File: src/rtl/exc_ctrl_if.sv
// exc_ctrl_if -- exception controller <-> cp0 bus.
//
// Carries the cp0-side traffic of the exception controller:
//   master (exc_ctrl): drives cause_ip, exc_code, exc_epc, exc_badvaddr;
//                      receives exc_jmp_flag, int_timer_req, status.
//   slave  (cp0)     : the mirror image.
// The cp0 definitions (EXC_CODE_WIDTH, INT_MASK_WIDTH, EC_* codes) are
// provided here behind an include guard so every file of the bundle sees
// one consistent set.

`ifndef CP0_DEF_VH
`define CP0_DEF_VH
`define EXC_CODE_WIDTH 5
`define INT_MASK_WIDTH 8
`define EC_INT  5'h00
`define EC_TLBL 5'h02
`define EC_TLBS 5'h03
`define EC_ADEL 5'h04
`define EC_ADES 5'h05
`define EC_SYS  5'h08
`define EC_BP   5'h09
`define EC_RI   5'h0a
`define EC_OV   5'h0c
`define EC_ERET 5'h1e
`define EC_NONE 5'h1f
`endif

interface exc_ctrl_if;
  logic [`INT_MASK_WIDTH-1:0] cause_ip;
  logic [`EXC_CODE_WIDTH-1:0] exc_code;
  logic [31:0]                exc_epc;
  logic [31:0]                exc_badvaddr;
  logic                       exc_jmp_flag;
  logic                       int_timer_req;
  logic [31:0]                status;

  modport master (
    output cause_ip, exc_code, exc_epc, exc_badvaddr,
    input  exc_jmp_flag, int_timer_req, status
  );

  modport slave (
    input  cause_ip, exc_code, exc_epc, exc_badvaddr,
    output exc_jmp_flag, int_timer_req, status
  );
endinterface

File: src/rtl/exc_ctrl.sv
// exc_ctrl -- exception/interrupt controller in front of cp0.
//
// Collects the MEM-stage exception/ERET request plus the interrupt lines,
// masks interrupts against Status, picks at most one event, hands it to cp0
// for exactly one cycle and keeps the pipeline flushed until cp0 redirects
// (exc_jmp_flag) or three WAIT cycles elapse (sticky exc_timeout).
//
// Ports:
//   clk, rst            clock; asynchronous active-low reset
//   hw_int[4:0]         raw asynchronous external interrupt levels
//   mem_valid           MEM stage holds a real instruction
//   mem_exc_code        MEM exception code (EC_NONE / EC_ERET / fault)
//   mem_pc              PC of the MEM instruction
//   mem_in_delay_slot   MEM instruction sits in a delay slot
//   mem_badvaddr        faulting address for address/TLB faults
//   cp0                 exc_ctrl_if.master (cause_ip, exc_code, exc_epc,
//                       exc_badvaddr out; exc_jmp_flag, int_timer_req,
//                       status in)
//   flush               kill IF..MEM and block writeback
//   exc_timeout         sticky: cp0 never acknowledged an event
//
// Build option: define EXC_CTRL_HWINT_SYNC_EN to pass each hw_int bit
// through a 2-flop synchronizer; otherwise a single register stage is used.

module exc_ctrl (
  input  logic                       clk,
  input  logic                       rst,
  input  logic [4:0]                 hw_int,
  input  logic                       mem_valid,
  input  logic [`EXC_CODE_WIDTH-1:0] mem_exc_code,
  input  logic [31:0]                mem_pc,
  input  logic                       mem_in_delay_slot,
  input  logic [31:0]                mem_badvaddr,
  exc_ctrl_if.master                 cp0,
  output logic                       flush,
  output logic                       exc_timeout
);

  typedef enum logic [1:0] {S_IDLE, S_ISSUE, S_WAIT} state_t;

  state_t                     state_q, state_d;
  logic [1:0]                 wait_cnt_q, wait_cnt_d;
  logic                       timeout_q, timeout_d;
  logic [`EXC_CODE_WIDTH-1:0] exc_code_q;
  logic [31:0]                exc_epc_q, exc_badvaddr_q;

  logic [4:0] hw_int_p0;
  logic [4:0] hw_sync;
  logic       timer_p0;

  // Interrupt input stage(s)
`ifdef EXC_CTRL_HWINT_SYNC_EN
  logic [4:0] hw_int_p1;
  always_ff @(posedge clk or negedge rst) begin
    if (!rst) begin
      hw_int_p0 <= '0;
      hw_int_p1 <= '0;
    end else begin
      hw_int_p0 <= hw_int;
      hw_int_p1 <= hw_int_p0;
    end
  end
  assign hw_sync = hw_int_p1;
`else
  always_ff @(posedge clk or negedge rst) begin
    if (!rst) hw_int_p0 <= '0;
    else      hw_int_p0 <= hw_int;
  end
  assign hw_sync = hw_int_p0;
`endif

  always_ff @(posedge clk or negedge rst) begin
    if (!rst) timer_p0 <= 1'b0;
    else      timer_p0 <= cp0.int_timer_req;
  end

  assign cp0.cause_ip = {timer_p0, hw_sync, 2'b00};

  // Event selection (IDLE only)
  logic                       int_pend, sync_exc, is_eret, capture;
  logic [`EXC_CODE_WIDTH-1:0] sel_code;
  logic [31:0]                sel_epc, sel_badvaddr, pc_epc;

  assign int_pend = cp0.status[0] & ~cp0.status[1] &
                    (|(cp0.cause_ip[7:2] & cp0.status[15:10]));
  assign sync_exc = (mem_exc_code != `EC_NONE) && (mem_exc_code != `EC_ERET);
  assign is_eret  = (mem_exc_code == `EC_ERET);
  assign capture  = (state_q == S_IDLE) && mem_valid && (int_pend || sync_exc || is_eret);
  assign pc_epc   = mem_in_delay_slot ? (mem_pc - 32'd4) : mem_pc;

  always_comb begin
    sel_code     = `EC_ERET;
    sel_epc      = 32'd0;
    sel_badvaddr = 32'd0;
    if (int_pend) begin
      sel_code = `EC_INT;
      sel_epc  = pc_epc;
    end else if (sync_exc) begin
      sel_code     = mem_exc_code;
      sel_epc      = pc_epc;
      sel_badvaddr = mem_badvaddr;
    end
  end

  // Next-state logic
  always_comb begin
    state_d    = state_q;
    wait_cnt_d = wait_cnt_q;
    timeout_d  = timeout_q;
    case (state_q)
      S_IDLE: begin
        if (capture) state_d = S_ISSUE;
      end
      S_ISSUE: begin
        state_d    = S_WAIT;
        wait_cnt_d = 2'd0;
      end
      S_WAIT: begin
        if (cp0.exc_jmp_flag) begin
          state_d = S_IDLE;
        end else if (wait_cnt_q == 2'd2) begin
          // third unanswered WAIT cycle: give up and flag it
          state_d    = S_IDLE;
          wait_cnt_d = 2'd3;
          timeout_d  = 1'b1;
        end else begin
          wait_cnt_d = wait_cnt_q + 2'd1;
        end
      end
      default: state_d = S_IDLE;
    endcase
  end

  // State and cp0 output registers
  always_ff @(posedge clk or negedge rst) begin
    if (!rst) begin
      state_q        <= S_IDLE;
      wait_cnt_q     <= 2'd0;
      timeout_q      <= 1'b0;
      exc_code_q     <= `EC_NONE;
      exc_epc_q      <= 32'd0;
      exc_badvaddr_q <= 32'd0;
    end else begin
      state_q    <= state_d;
      wait_cnt_q <= wait_cnt_d;
      timeout_q  <= timeout_d;
      exc_code_q <= capture ? sel_code : `EC_NONE;
      if (capture) begin
        exc_epc_q      <= sel_epc;
        exc_badvaddr_q <= sel_badvaddr;
      end
    end
  end

  assign cp0.exc_code     = exc_code_q;
  assign cp0.exc_epc      = exc_epc_q;
  assign cp0.exc_badvaddr = exc_badvaddr_q;
  assign exc_timeout      = timeout_q;

  // Gated by rst so flush falls the moment reset asserts, even if the MEM
  // inputs would still qualify a capture.
  assign flush = rst & ((state_q != S_IDLE) | capture);

  logic unused_status;
  assign unused_status = ^{cp0.status[31:16], cp0.status[9:2]};

endmodule
File: src/flat_wrapper.sv
// flat-port wrapper written by rule: the top's interface ports become plain ports
module exc_ctrl_flat 
  (clk, rst, hw_int, mem_valid, mem_exc_code, mem_pc, mem_in_delay_slot, mem_badvaddr, flush, exc_timeout, cp0_cause_ip, cp0_exc_code, cp0_exc_epc, cp0_exc_badvaddr, cp0_exc_jmp_flag, cp0_int_timer_req, cp0_status);
  exc_ctrl_if cp0_i ();
  input  logic clk;
  input  logic rst;
  input  logic [4:0] hw_int;
  input  logic mem_valid;
  input  logic [`EXC_CODE_WIDTH-1:0] mem_exc_code;
  input  logic [31:0] mem_pc;
  input  logic mem_in_delay_slot;
  input  logic [31:0] mem_badvaddr;
  output logic flush;
  output logic exc_timeout;
  output wire logic [$bits(cp0_i.cause_ip)-1:0] cp0_cause_ip;
  output wire logic [$bits(cp0_i.exc_code)-1:0] cp0_exc_code;
  output wire logic [$bits(cp0_i.exc_epc)-1:0] cp0_exc_epc;
  output wire logic [$bits(cp0_i.exc_badvaddr)-1:0] cp0_exc_badvaddr;
  input wire logic [$bits(cp0_i.exc_jmp_flag)-1:0] cp0_exc_jmp_flag;
  input wire logic [$bits(cp0_i.int_timer_req)-1:0] cp0_int_timer_req;
  input wire logic [$bits(cp0_i.status)-1:0] cp0_status;
  assign cp0_cause_ip = cp0_i.cause_ip;
  assign cp0_exc_code = cp0_i.exc_code;
  assign cp0_exc_epc = cp0_i.exc_epc;
  assign cp0_exc_badvaddr = cp0_i.exc_badvaddr;
  assign cp0_i.exc_jmp_flag = cp0_exc_jmp_flag;
  assign cp0_i.int_timer_req = cp0_int_timer_req;
  assign cp0_i.status = cp0_status;
  exc_ctrl u_core (.clk(clk), .rst(rst), .hw_int(hw_int), .mem_valid(mem_valid), .mem_exc_code(mem_exc_code), .mem_pc(mem_pc), .mem_in_delay_slot(mem_in_delay_slot), .mem_badvaddr(mem_badvaddr), .cp0(cp0_i), .flush(flush), .exc_timeout(exc_timeout));
endmodule
File: config.mk
export PLATFORM = ihp-sg13g2
export DESIGN_NAME = exc_ctrl_flat
export DESIGN_NICKNAME = d
export VERILOG_FILES = /design/src/rtl/exc_ctrl_if.sv /design/src/rtl/exc_ctrl.sv /design/src/flat_wrapper.sv
export SDC_FILE = /design/constraint.sdc
export NUM_CORES = 1
export LEC_CHECK = 0
export BUFFER_PORTS_ARGS = -buffer_cell sg13g2_buf_2
export CAP_MARGIN = 20
export CORE_ASPECT_RATIO = 1.4
export CORE_MARGIN = 22
export CORE_UTILIZATION = 44
export DETAILED_ROUTE_END_ITERATION = 12
export GPL_TIMING_DRIVEN = 0
export PLACE_DENSITY = 0.88
export REMOVE_ABC_BUFFERS = 1
export SYNTH_ARGS = -nofsm -noshare
export SYNTH_HDL_FRONTEND = slang
export SYNTH_SLANG_ARGS = --single-unit
export TNS_END_PERCENT = 5
File: constraint.sdc
create_clock -name clk -period 1.3 [get_ports clk]
set_clock_uncertainty 0.15 [all_clocks]
set_input_delay 0.26 -clock clk [delete_from_list [all_inputs] [get_ports clk]]
set_output_delay 0.26 -clock clk [all_outputs]
set_load 0.02 [all_outputs]
==> flow_metrics.tcl, run 1 <==
set metrics [dict create \
    insertedDiodeCount 0 \
    period_share_pct 130 \
    setup.worst_path.start_class "register" \
    slew-limit-headroom_pct 90.3 \
    syn_area_um2 6800 \
    drv_fanout 1 \
    critPathKind "register to output port" \
    seq_area_frac_synth_pct 57.7 \
    gp_congestion 0.563 \
    core-area_um2 15000 \
    peakVddDrop_uv 10200 \
    drive_gt1_share_pct 34.7 \
    tap_cells 0 \
    critPathMaxFanout 2 \
    htreeDepth 4 \
    critical_path_required_ns 0.89 \
    hpwl_um 14600 \
    wirelength_um 20300 \
    ys_ff_latch 80 \
    drc 0 \
    antenna_found_initial 0 \
    viasPerCell 5.85 \
    num_vias 3874 \
    syn_avg_cell_area_um2 17.2 \
    ys_warn_count 1 \
    area_delta_synth_final_pct 53.5 \
    rows 38 \
    cts_inserted_buffers 17 \
    dr.pass1.iters 4 \
    cts-root-buf "buf_8" \
    violations "max-fanout violations, negative setup slack" \
    nNetsFinal 776 \
    maxCapViolations 0 \
    grt-ovfl-total 0 \
    drt_iter0_drc 277 \
    worstMarginPinSlew_ns 0.244 \
    grtUsageTotal_pct 9.58 \
    worstRegToRegCells 9 \
    clk_latency_ns 0.29 \
    worstPathArrival_ns 1.28 \
    final_max_slew_viol_count 0 \
    num_io_pins 191 \
    cts_tree "built" \
    p_leak_nw 394 \
    fmaxAchievable_ghz 0.593 \
    finalWorstSetupSlack_ns -0.388 \
    start_util_pct 45.2 \
    cts_sinks 80 \
    hold_viol 0 \
    status "finished with violations" \
    cellPowerDensity_nw_per_um2 1000 \
    grt_pass1_vias 4011 \
    hold_slack_ns 0.0141 \
    wl_per_cell_um 30.6 \
    dpl-instance-area_um2 8420 \
    endpoint_kind "output port" \
    fp.dieW_um 149 \
    grt_max_degree 17 \
    yosysUniqueCellTypes 28 \
    hold_class "input pin to register" \
    rsz0062_at_grt "yes" \
    postRouteAntennaNets 0 \
    die_y_um 191 \
    cts.clk_slew.worst_paths_ns 0.03 \
    clockBufferDepth 2 \
    setup_viol 50 \
    fin_area_um2 10400 \
    fp.dieArea_um2 28500 \
    portBuffers 164 \
    grt_pass1_wl_um 29700 \
    post-route-min-period_ns 1.69 \
    hold_path_depth 3 \
    postSynthCellCount 396 \
]
==> placed cells by master (no fill, tap or decap), types with 5 or more instances in the layout <==
cell	synthesis	final
buf_2	0	174
o21ai_1	103	103
dfrbpq_1	80	76
dlygate4sd3_1	0	44
inv_1	42	42
nand2_1	39	38
buf_1	20	31
xnor2_1	23	23
buf_16	0	18
buf_8	0	13
nor3_1	12	12
nor4_1	14	11
buf_4	4	9
a21oi_1	9	8
nor2_1	9	7
nor4_2	3	6
or2_1	5	5
==> metrics by stage <==
step,cells,setup TNS (ns),setup WS (ns),power [mW],utilization [%]
4_1_cts,654,-7.48,-0.374,10.3,68.1
6_report,662,-6.69,-0.388,10.5,69.4
3_3_place_gp,537,-129.85,-1.96,7.32,53.8
5_1_grt,662,-11.85,-0.482,10.9,69.4
2_1_floorplan,373,-53.75,-1.06,6.18,-
3_5_place_dp,583,-39.79,-0.964,7.49,56.0
==> Yosys cell counts <==
master,n,area (µm²)
o21ai_1,103,934
nand2b_2,1,14.5
a21oi_1,9,81.6
nand4_1,3,32.7
nand2_1,39,283
nand3_1,4,36.3
a21o_1,2,25.4
nor2b_1,4,36.3
or2_1,5,45.4
dfrbpq_1,80,3920
nor4_1,14,152
buf_4,4,58.1
nor3_1,12,109
nor4_2,3,65.3
a21oi_2,1,14.5
and2_1,2,18.1
inv_1,42,229
or4_1,2,29.0
or3_1,4,50.8
nand2b_1,1,9.07
and4_1,1,14.5
nand3b_1,2,25.4
xnor2_1,23,334
buf_1,20,145
nor2_1,9,65.3
xor2_1,2,29.0
a22oi_1,3,32.5
tielo,1,7.26
==> kinds of logic (layout without fill, tap and decap cells) <==
kind of cell	after synthesis	after routing	synth area share, %
buffers and inverters	66	331	6.35
AOI/OAI and AO/OA	118	118	16.0
xor gates and xnor gates	25	25	5.34
and+or+nand+nor	106	106	14.5
other	1	2	0.107
DFF	80	80	57.7
==> critical path, stage by stage, from the launching register on <==
cell	delay (ns)
dfrbpq_2	0.19
a22oi_1	0.11
nand3_1	0.16
a21oi_2	0.16
buf_8	0.11
o21ai_1	0.07
and2_1	0.10
buf_8	0.08
==> final cells by class <==
class / instances / area, µm²
sequential: 80 / 3930
multi-input combinational: 249 / 2490
fill: 652 / 4600
clock buffer: 17 / 749
timing repair buffer: 272 / 3030
tie: 2 / 14.5
inverter: 42 / 229
==> path summary, 6_finish.rpt <==
kind / start / to / slack [ns]
hold reg to reg: u_core.cp0.exc_epc[2]$_DFFE_PN0P_ / u_core.cp0.exc_epc[2]$_DFFE_PN0P_ / 0.14
min in group asynchronous: rst / u_core.cp0.exc_badvaddr[9]$_DFFE_PN0P_ / 0.15
setup reg to reg: u_core.state_q[0]$_DFFE_PN0P_ / u_core.cp0.exc_badvaddr[6]$_DFFE_PN0P_ / -0.22
hold / removal: mem_badvaddr[8] / u_core.cp0.exc_badvaddr[8]$_DFFE_PN0P_ / 0.01
setup / recovery: u_core.hw_int_p0[1]$_DFF_PN0_ / flush / -0.39
max in group asynchronous: rst / u_core.cp0.exc_epc[13]$_DFFE_PN0P_ / 0.25
==> timing repair <==
| item | CTS | global route |
|---|---|---|
| pin swaps | 18 | 6 |
| hold endpoints to repair | 44 | 0 |
| setup buffers | 10 | 13 |
| hold buffers | 44 | 0 |
| setup endpoints to repair | 62 | 69 |
| resized for setup | 55 | 22 |
==> registers in the layout, indices dropped and copies added (netlist names) <==
signal                   cells
u_core.exc_timeout           1
u_core.cp0.exc_code          5
u_core.cp0.exc_epc          32
u_core.wait_cnt_q            2
u_core.hw_int_p0             5
u_core.state_q               2
u_core.cp0.exc_badvaddr     32
u_core.timer_p0              1
==> where the power goes <==
group	switching, mW	total [mW]	internal (mW)
registers	0.353	5.02	4.67
logic	1.66	2.83	1.17
clock network	0.775	2.61	1.84
total	2.79	10.5	7.67
==> layer usage <==
metal | routed length, µm | part of all wire (%) | track usage, %
Metal5 | 0 | 0 | 0
Metal4 | 973 | 4.8 | 0.729
Metal3 | 7880 | 39 | 13.3
Metal2 | 11400 | 56 | 25.9
Power figures use the tool's default switching activity.
==> inputs of run 2 (changes only) <==
--- a/config.mk
+++ b/config.mk
@@ -9,10 +9,10 @@
 export CAP_MARGIN = 20
 export CORE_ASPECT_RATIO = 1.4
 export CORE_MARGIN = 22
-export CORE_UTILIZATION = 44
+export CORE_UTILIZATION = 48
 export DETAILED_ROUTE_END_ITERATION = 12
 export GPL_TIMING_DRIVEN = 0
-export PLACE_DENSITY = 0.88
+export PLACE_DENSITY = 0.91
 export REMOVE_ABC_BUFFERS = 1
 export SYNTH_ARGS = -nofsm -noshare
 export SYNTH_HDL_FRONTEND = slang
==> constraint.sdc (replaced) <==
create_clock -name clk -period 1.83 [get_ports clk]
set_clock_uncertainty 0.15 [all_clocks]
set_input_delay 0.366 -clock clk [delete_from_list [all_inputs] [get_ports clk]]
set_output_delay 0.366 -clock clk [all_outputs]
set_load 0.02 [all_outputs]
==> flow_metrics.tcl, run 2 (synthesis results as in run 1) <==
set metrics [dict create \
    cts_sinks 80 \
    gp_congestion 0.606 \
    wl_per_cell_um 29.3 \
    nNetsFinal 723 \
    cp_top_family "compound AO/OA/AOI/OAI gates" \
    cp_slowest_stage_delay_ns 0.18 \
    worstPathArrival_ns 1.21 \
    rrSetupSlack_ns 0.17 \
    fp.dieArea_um2 26700 \
    cts_tree "built" \
    p_switching_mw 1.89 \
    tap_cells 0 \
    switching_share_pct 26.3 \
    slew-limit-headroom_pct 84.7 \
    period_share_pct 94.5 \
    critPathMaxFanout 8 \
    hpwl_um 14400 \
    grt_pass1_wl_um 26200 \
    drive_gt1_share_pct 32.0 \
    post-route-min-period_ns 1.73 \
    viasPerCell 6.03 \
    cp.depth 7 \
    drv_fanout 1 \
    critPathKind "register to output port" \
    portBuffers 164 \
    die_y_um 185 \
    grt_max_degree 17 \
    clkPwrFrac_pct 25.8 \
    endpoint_kind "output port" \
    clk_latency_ns 0.29 \
    insertedDiodeCount 0 \
    wirelength_um 17800 \
    cts.clk_slew.worst_paths_ns 0.03 \
    core-area_um2 14000 \
    grtUsageTotal_pct 9.06 \
    cp-startpoint "u_core.hw_int_p0[1]$_DFF_PN0_" \
    reg2reg_from "u_core.hw_int_p0[1]$_DFF_PN0_" \
    setup.worst_path.start_class "register" \
    antenna_found_initial 0 \
    dp.cells 583 \
    layout_commonest_cell "buf_2" \
    drt_iter0_drc 224 \
    layout_common_cells "buf_2, o21ai_1, dfrbpq_1" \
    worstRegToRegCells 9 \
    critPathSlowestCell "dfrbpq_1" \
    cts_inserted_buffers 17 \
    worstMarginPinSlew_ns 0.384 \
    cellPowerDensity_nw_per_um2 770 \
    dr.pass1.iters 4 \
    status "finished with violations" \
    num_vias 3671 \
    num_io_pins 191 \
    area_delta_synth_final_pct 37.0 \
    grt_pass1_vias 3610 \
    p_comb_share_pct 24.8 \
    cp.buffers_inverters 2 \
    maxCapViolations 0 \
    reg2reg_to "u_core.cp0.exc_badvaddr[17]$_DFFE_PN0P_" \
    fp.dieW_um 145 \
    final_max_slew_viol_count 0 \
    violations "max-fanout violations" \
    layout.cells.non_filler 609 \
    cts-root-buf "buf_8" \
    fmaxAchievable_ghz 0.578 \
    drc 0 \
    seq_power_share_pct 49.5 \
    start_util_pct 48.4 \
    hold_viol 0 \
    setup_viol 0 \
    cp_cell_sequence "a22oi_1, nand3_1, a21oi_2, buf_4, o21ai_1, and2_1, buf_2" \
    p_int_mw 5.28 \
    p_leak_nw 370 \
    postRouteAntennaNets 0 \
    critical_path_required_ns 1.31 \
    clockBufferDepth 2 \
    power_mw 7.17 \
    htreeDepth 4 \
    grt-ovfl-total 0 \
    endpoint "flush" \
    hold_class "input pin to register" \
    rows 37 \
    peakVddDrop_uv 5390 \
]
## run 2: power groups by stage
| stage | Combinational (mW) | Sequential, mW | Clock, mW |
|---|---|---|---|
| final | 1.78 | 3.55 | 1.85 |
| after global placement | 1.65 | 3.53 | 0 |
| after floorplan | 0.507 | 3.88 | 0 |
| after CTS | 1.78 | 3.54 | 1.88 |
| after global routing | 1.94 | 3.59 | 1.94 |
| after detailed placement | 1.75 | 3.56 | 0 |
## run 2: area by class of cell
class                   instances  area [µm²]
inverters                      42         229
fillers                       657        4720
flip-flops and latches         80        3920
multi-input cells             249        2450
tie cells                       2        14.5
repair buffers                219        1950
clock buffers                  17         749
## run 2: stage by stage
step | setup TNS, ns | setup slack, ns | cell area (µm²) | utilization [%] | hold WS [ns]
floorplan | -22.01 | -0.528 | 6600 | - | 0.158
global placement | -68.02 | -1.33 | 8090 | 57.6 | 0.130
detailed placement | -2.86 | -0.180 | 8420 | 60.0 | 0.135
CTS | 0 | 0.00507 | 9220 | 65.7 | 0.0000518
global route | -0.00374 | -0.00374 | 9310 | 66.4 | 0.00421
finish | 0 | 0.101 | 9310 | 66.4 | 0.0181
## run 2: worst register-to-register path: stages, from the launching register on
cell	delay [ns]
dfrbpq_1	0.18
a22oi_1	0.12
nand3_1	0.15
buf_1	0.10
buf_1	0.07
a21oi_1	0.17
buf_1	0.22
buf_1	0.21
nand2_1	0.09
o21ai_1	0.06
## run 2: worst min-delay path by stage
stage	start	to	cells after the start
2_1_floorplan	u_core.state_q[1]$_DFFE_PN0P_	u_core.state_q[1]$_DFFE_PN0P_	1
3_3_place_gp	u_core.cp0.exc_epc[18]$_DFFE_PN0P_	u_core.cp0.exc_epc[18]$_DFFE_PN0P_	2
3_5_place_dp	u_core.cp0.exc_epc[31]$_DFFE_PN0P_	u_core.cp0.exc_epc[31]$_DFFE_PN0P_	2
4_1_cts	hw_int[4]	u_core.hw_int_p0[4]$_DFF_PN0_	1
5_1_grt	hw_int[1]	u_core.hw_int_p0[1]$_DFF_PN0_	1
6_report	hw_int[1]	u_core.hw_int_p0[1]$_DFF_PN0_	1
## run 2: layer usage
metal   GRT usage, %  wire [µm]  part of all wire (%)  vias up
Metal1             -          -                     -     1837
Metal2          24.6       9480                    53     1688
Metal3          12.9       7340                    41      140
Metal4         0.461       1010                   5.6        6
Metal5             0         18                  0.10        -
## run 2: repair_timing
action,4_1_cts,5_1_grt
pin swaps,1,1
endpoints found under the setup margin,10,1
cloned,0,0
setup buffers,1,4
hold endpoints to repair,1,4
hold buffers,1,4
resized for setup,7,4
==> inputs of run 3 (changes only) <==
--- a/config.mk
+++ b/config.mk
@@ -9,10 +9,10 @@
 export CAP_MARGIN = 20
 export CORE_ASPECT_RATIO = 1.4
 export CORE_MARGIN = 22
-export CORE_UTILIZATION = 48
+export CORE_UTILIZATION = 35
 export DETAILED_ROUTE_END_ITERATION = 12
 export GPL_TIMING_DRIVEN = 0
-export PLACE_DENSITY = 0.91
+export PLACE_DENSITY = 0.71
 export REMOVE_ABC_BUFFERS = 1
 export SYNTH_ARGS = -nofsm -noshare
 export SYNTH_HDL_FRONTEND = slang
==> flow_metrics.tcl, run 3 (synthesis results as in run 1) <==
set metrics [dict create \
    status "finished with violations" \
    violations "max-fanout violations" \
    clockBufferDepth 2 \
    rrSetupSlack_ns 0.10 \
    p_leak_nw 674 \
    grt-ovfl-total 0 \
    endpoint_kind "output port" \
    rows 43 \
    cts-root-buf "buf_8" \
    wl_per_cell_um 30.0 \
    drv_fanout 1 \
    final_max_slew_viol_count 0 \
    cellPowerDensity_nw_per_um2 766 \
    dp.cells 585 \
    drive_gt1_share_pct 32.0 \
    fp.dieW_um 162 \
    cp.buffers_inverters 2 \
    worstMarginPinSlew_ns 0.297 \
    maxCapViolations 0 \
    hold_class "input pin to register" \
    cp-startpoint "u_core.hw_int_p0[3]$_DFF_PN0_" \
    rsz0062_at_grt "yes" \
    period_share_pct 94.8 \
    endpoint "flush" \
    cp_top_family "compound AO/OA/AOI/OAI gates" \
    hold_slack_ns 0.0237 \
    cp.depth 7 \
    fmaxAchievable_ghz 0.576 \
    peakVddDrop_uv 11700 \
    worstRegToRegCells 10 \
    finalWorstSetupSlack_ns 0.0945 \
    hold_viol 0 \
    layout_commonest_cell "buf_2" \
    post-route-min-period_ns 1.74 \
    power_mw 7.18 \
    postRouteAntennaNets 0 \
    post-place-ws_ns -0.412 \
    num_io_pins 191 \
    cts_tree "built" \
    grtUsageTotal_pct 7.36 \
    cts_inserted_buffers 17 \
    tns_ns 0 \
    drt_iter0_drc 240 \
    grt_max_degree 17 \
    reg2reg_to "u_core.cp0.exc_badvaddr[16]$_DFFE_PN0P_" \
    clk_latency_ns 0.29 \
    portBuffers 164 \
    reg2reg_from "u_core.hw_int_p0[3]$_DFF_PN0_" \
    fin_area_um2 9370 \
    area_delta_synth_final_pct 37.9 \
    wirelength_um 18500 \
    num_vias 3587 \
    viasPerCell 5.83 \
    grt_pass1_wl_um 27300 \
    drc 0 \
    cts.clk_slew.worst_paths_ns 0.03 \
    worstPathArrival_ns 1.22 \
    insertedDiodeCount 0 \
    fin_util_pct 49.0 \
    setup_viol 0 \
    cp_slowest_stage_delay_ns 0.18 \
    gp_congestion 0.578 \
    core-area_um2 19100 \
    cp_cell_sequence "a22oi_1, nand3_1, a21oi_2, buf_8, o21ai_1, and2_1, buf_2" \
    setup.worst_path.start_class "register" \
    die_y_um 209 \
    nNetsFinal 729 \
    fillers 1110 \
    critPathSlowestCell "dfrbpq_1" \
    critical_path_required_ns 1.31 \
    critPathKind "register to output port" \
    grt_pass1_vias 3723 \
    layout.cells.non_filler 615 \
    hpwl_um 15100 \
    antenna_found_initial 0 \
    htreeDepth 4 \
    slew-limit-headroom_pct 88.2 \
    dr.pass1.iters 4 \
    cts_sinks 80 \
    dpl-instance-area_um2 8440 \
    tap_cells 0 \
    start_util_pct 35.6 \
    fp.dieArea_um2 33800 \
    critPathMaxFanout 3 \
    layout_common_cells "buf_2, o21ai_1, dfrbpq_1" \
]
==> run 3: changes by cell type in the layout (fill, tap and decap cells not counted) <==
cell,before,now
nand2_1,38,39
buf_8,1,2
nand2_2,1,0
buf_1,45,48
buf_2,167,169
==> run 3: worst min path at each step <==
stage | startpoint | endpoint | slack (ns) | depth (start not counted)
4_1_cts | hw_int[4] | u_core.hw_int_p0[4]$_DFF_PN0_ | 0.003 | 1
5_1_grt | hw_int[4] | u_core.hw_int_p0[4]$_DFF_PN0_ | 0.02 | 1
3_5_place_dp | u_core.cp0.exc_epc[3]$_DFFE_PN0P_ | u_core.cp0.exc_epc[3]$_DFFE_PN0P_ | 0.13 | 2
6_report | hw_int[4] | u_core.hw_int_p0[4]$_DFF_PN0_ | 0.02 | 1
2_1_floorplan | u_core.state_q[1]$_DFFE_PN0P_ | u_core.state_q[1]$_DFFE_PN0P_ | 0.16 | 1
3_3_place_gp | u_core.cp0.exc_epc[26]$_DFFE_PN0P_ | u_core.cp0.exc_epc[26]$_DFFE_PN0P_ | 0.13 | 2
==> run 3: worst reg2reg max path, stage by stage (launching register included) <==
cell and delay, ns:
dfrbpq_1 0.18, a22oi_1 0.11, nand3_1 0.15, a21oi_2 0.16, buf_4 0.17, buf_2 0.15, nor2_1 0.06, buf_1 0.12
buf_1 0.12, buf_2 0.13, o21ai_1 0.11
==> run 3: area by class of cell <==
cell class / instances / area (µm²) / share of cell area, %
sequential: 80 / 3920 / 41.9
multi-input combinational: 249 / 2440 / 26.1
clock buffer: 17 / 749 / 7.99
inverter: 42 / 229 / 2.44
timing repair buffer: 225 / 2020 / 21.5
tie: 2 / 14.5 / 0.155
==> run 3: power breakdown <==
group / switching, mW / internal [mW] / total [mW]
clock network: 0.560 / 1.31 / 1.87
registers: 0.225 / 3.31 / 3.54
logic: 1.10 / 0.673 / 1.78
==> run 3: what timing repair did <==
action | CTS | global route
endpoints found under the setup margin | 25 | 13
pin swaps | 1 | 6
hold endpoints to repair | 5 | 0
gates resized for setup | 7 | 8
hold buffers | 5 | 0
setup buffers | 2 | 6
==> run 3: layer usage <==
layer | vias up | track usage [%] | wire (µm)
Metal2 | 1663 | 18.0 | 9180
Metal4 | 0 | 0.238 | 664
Metal1 | 1841 | - | -
Metal5 | - | 0 | 0
Metal3 | 83 | 11.9 | 8620
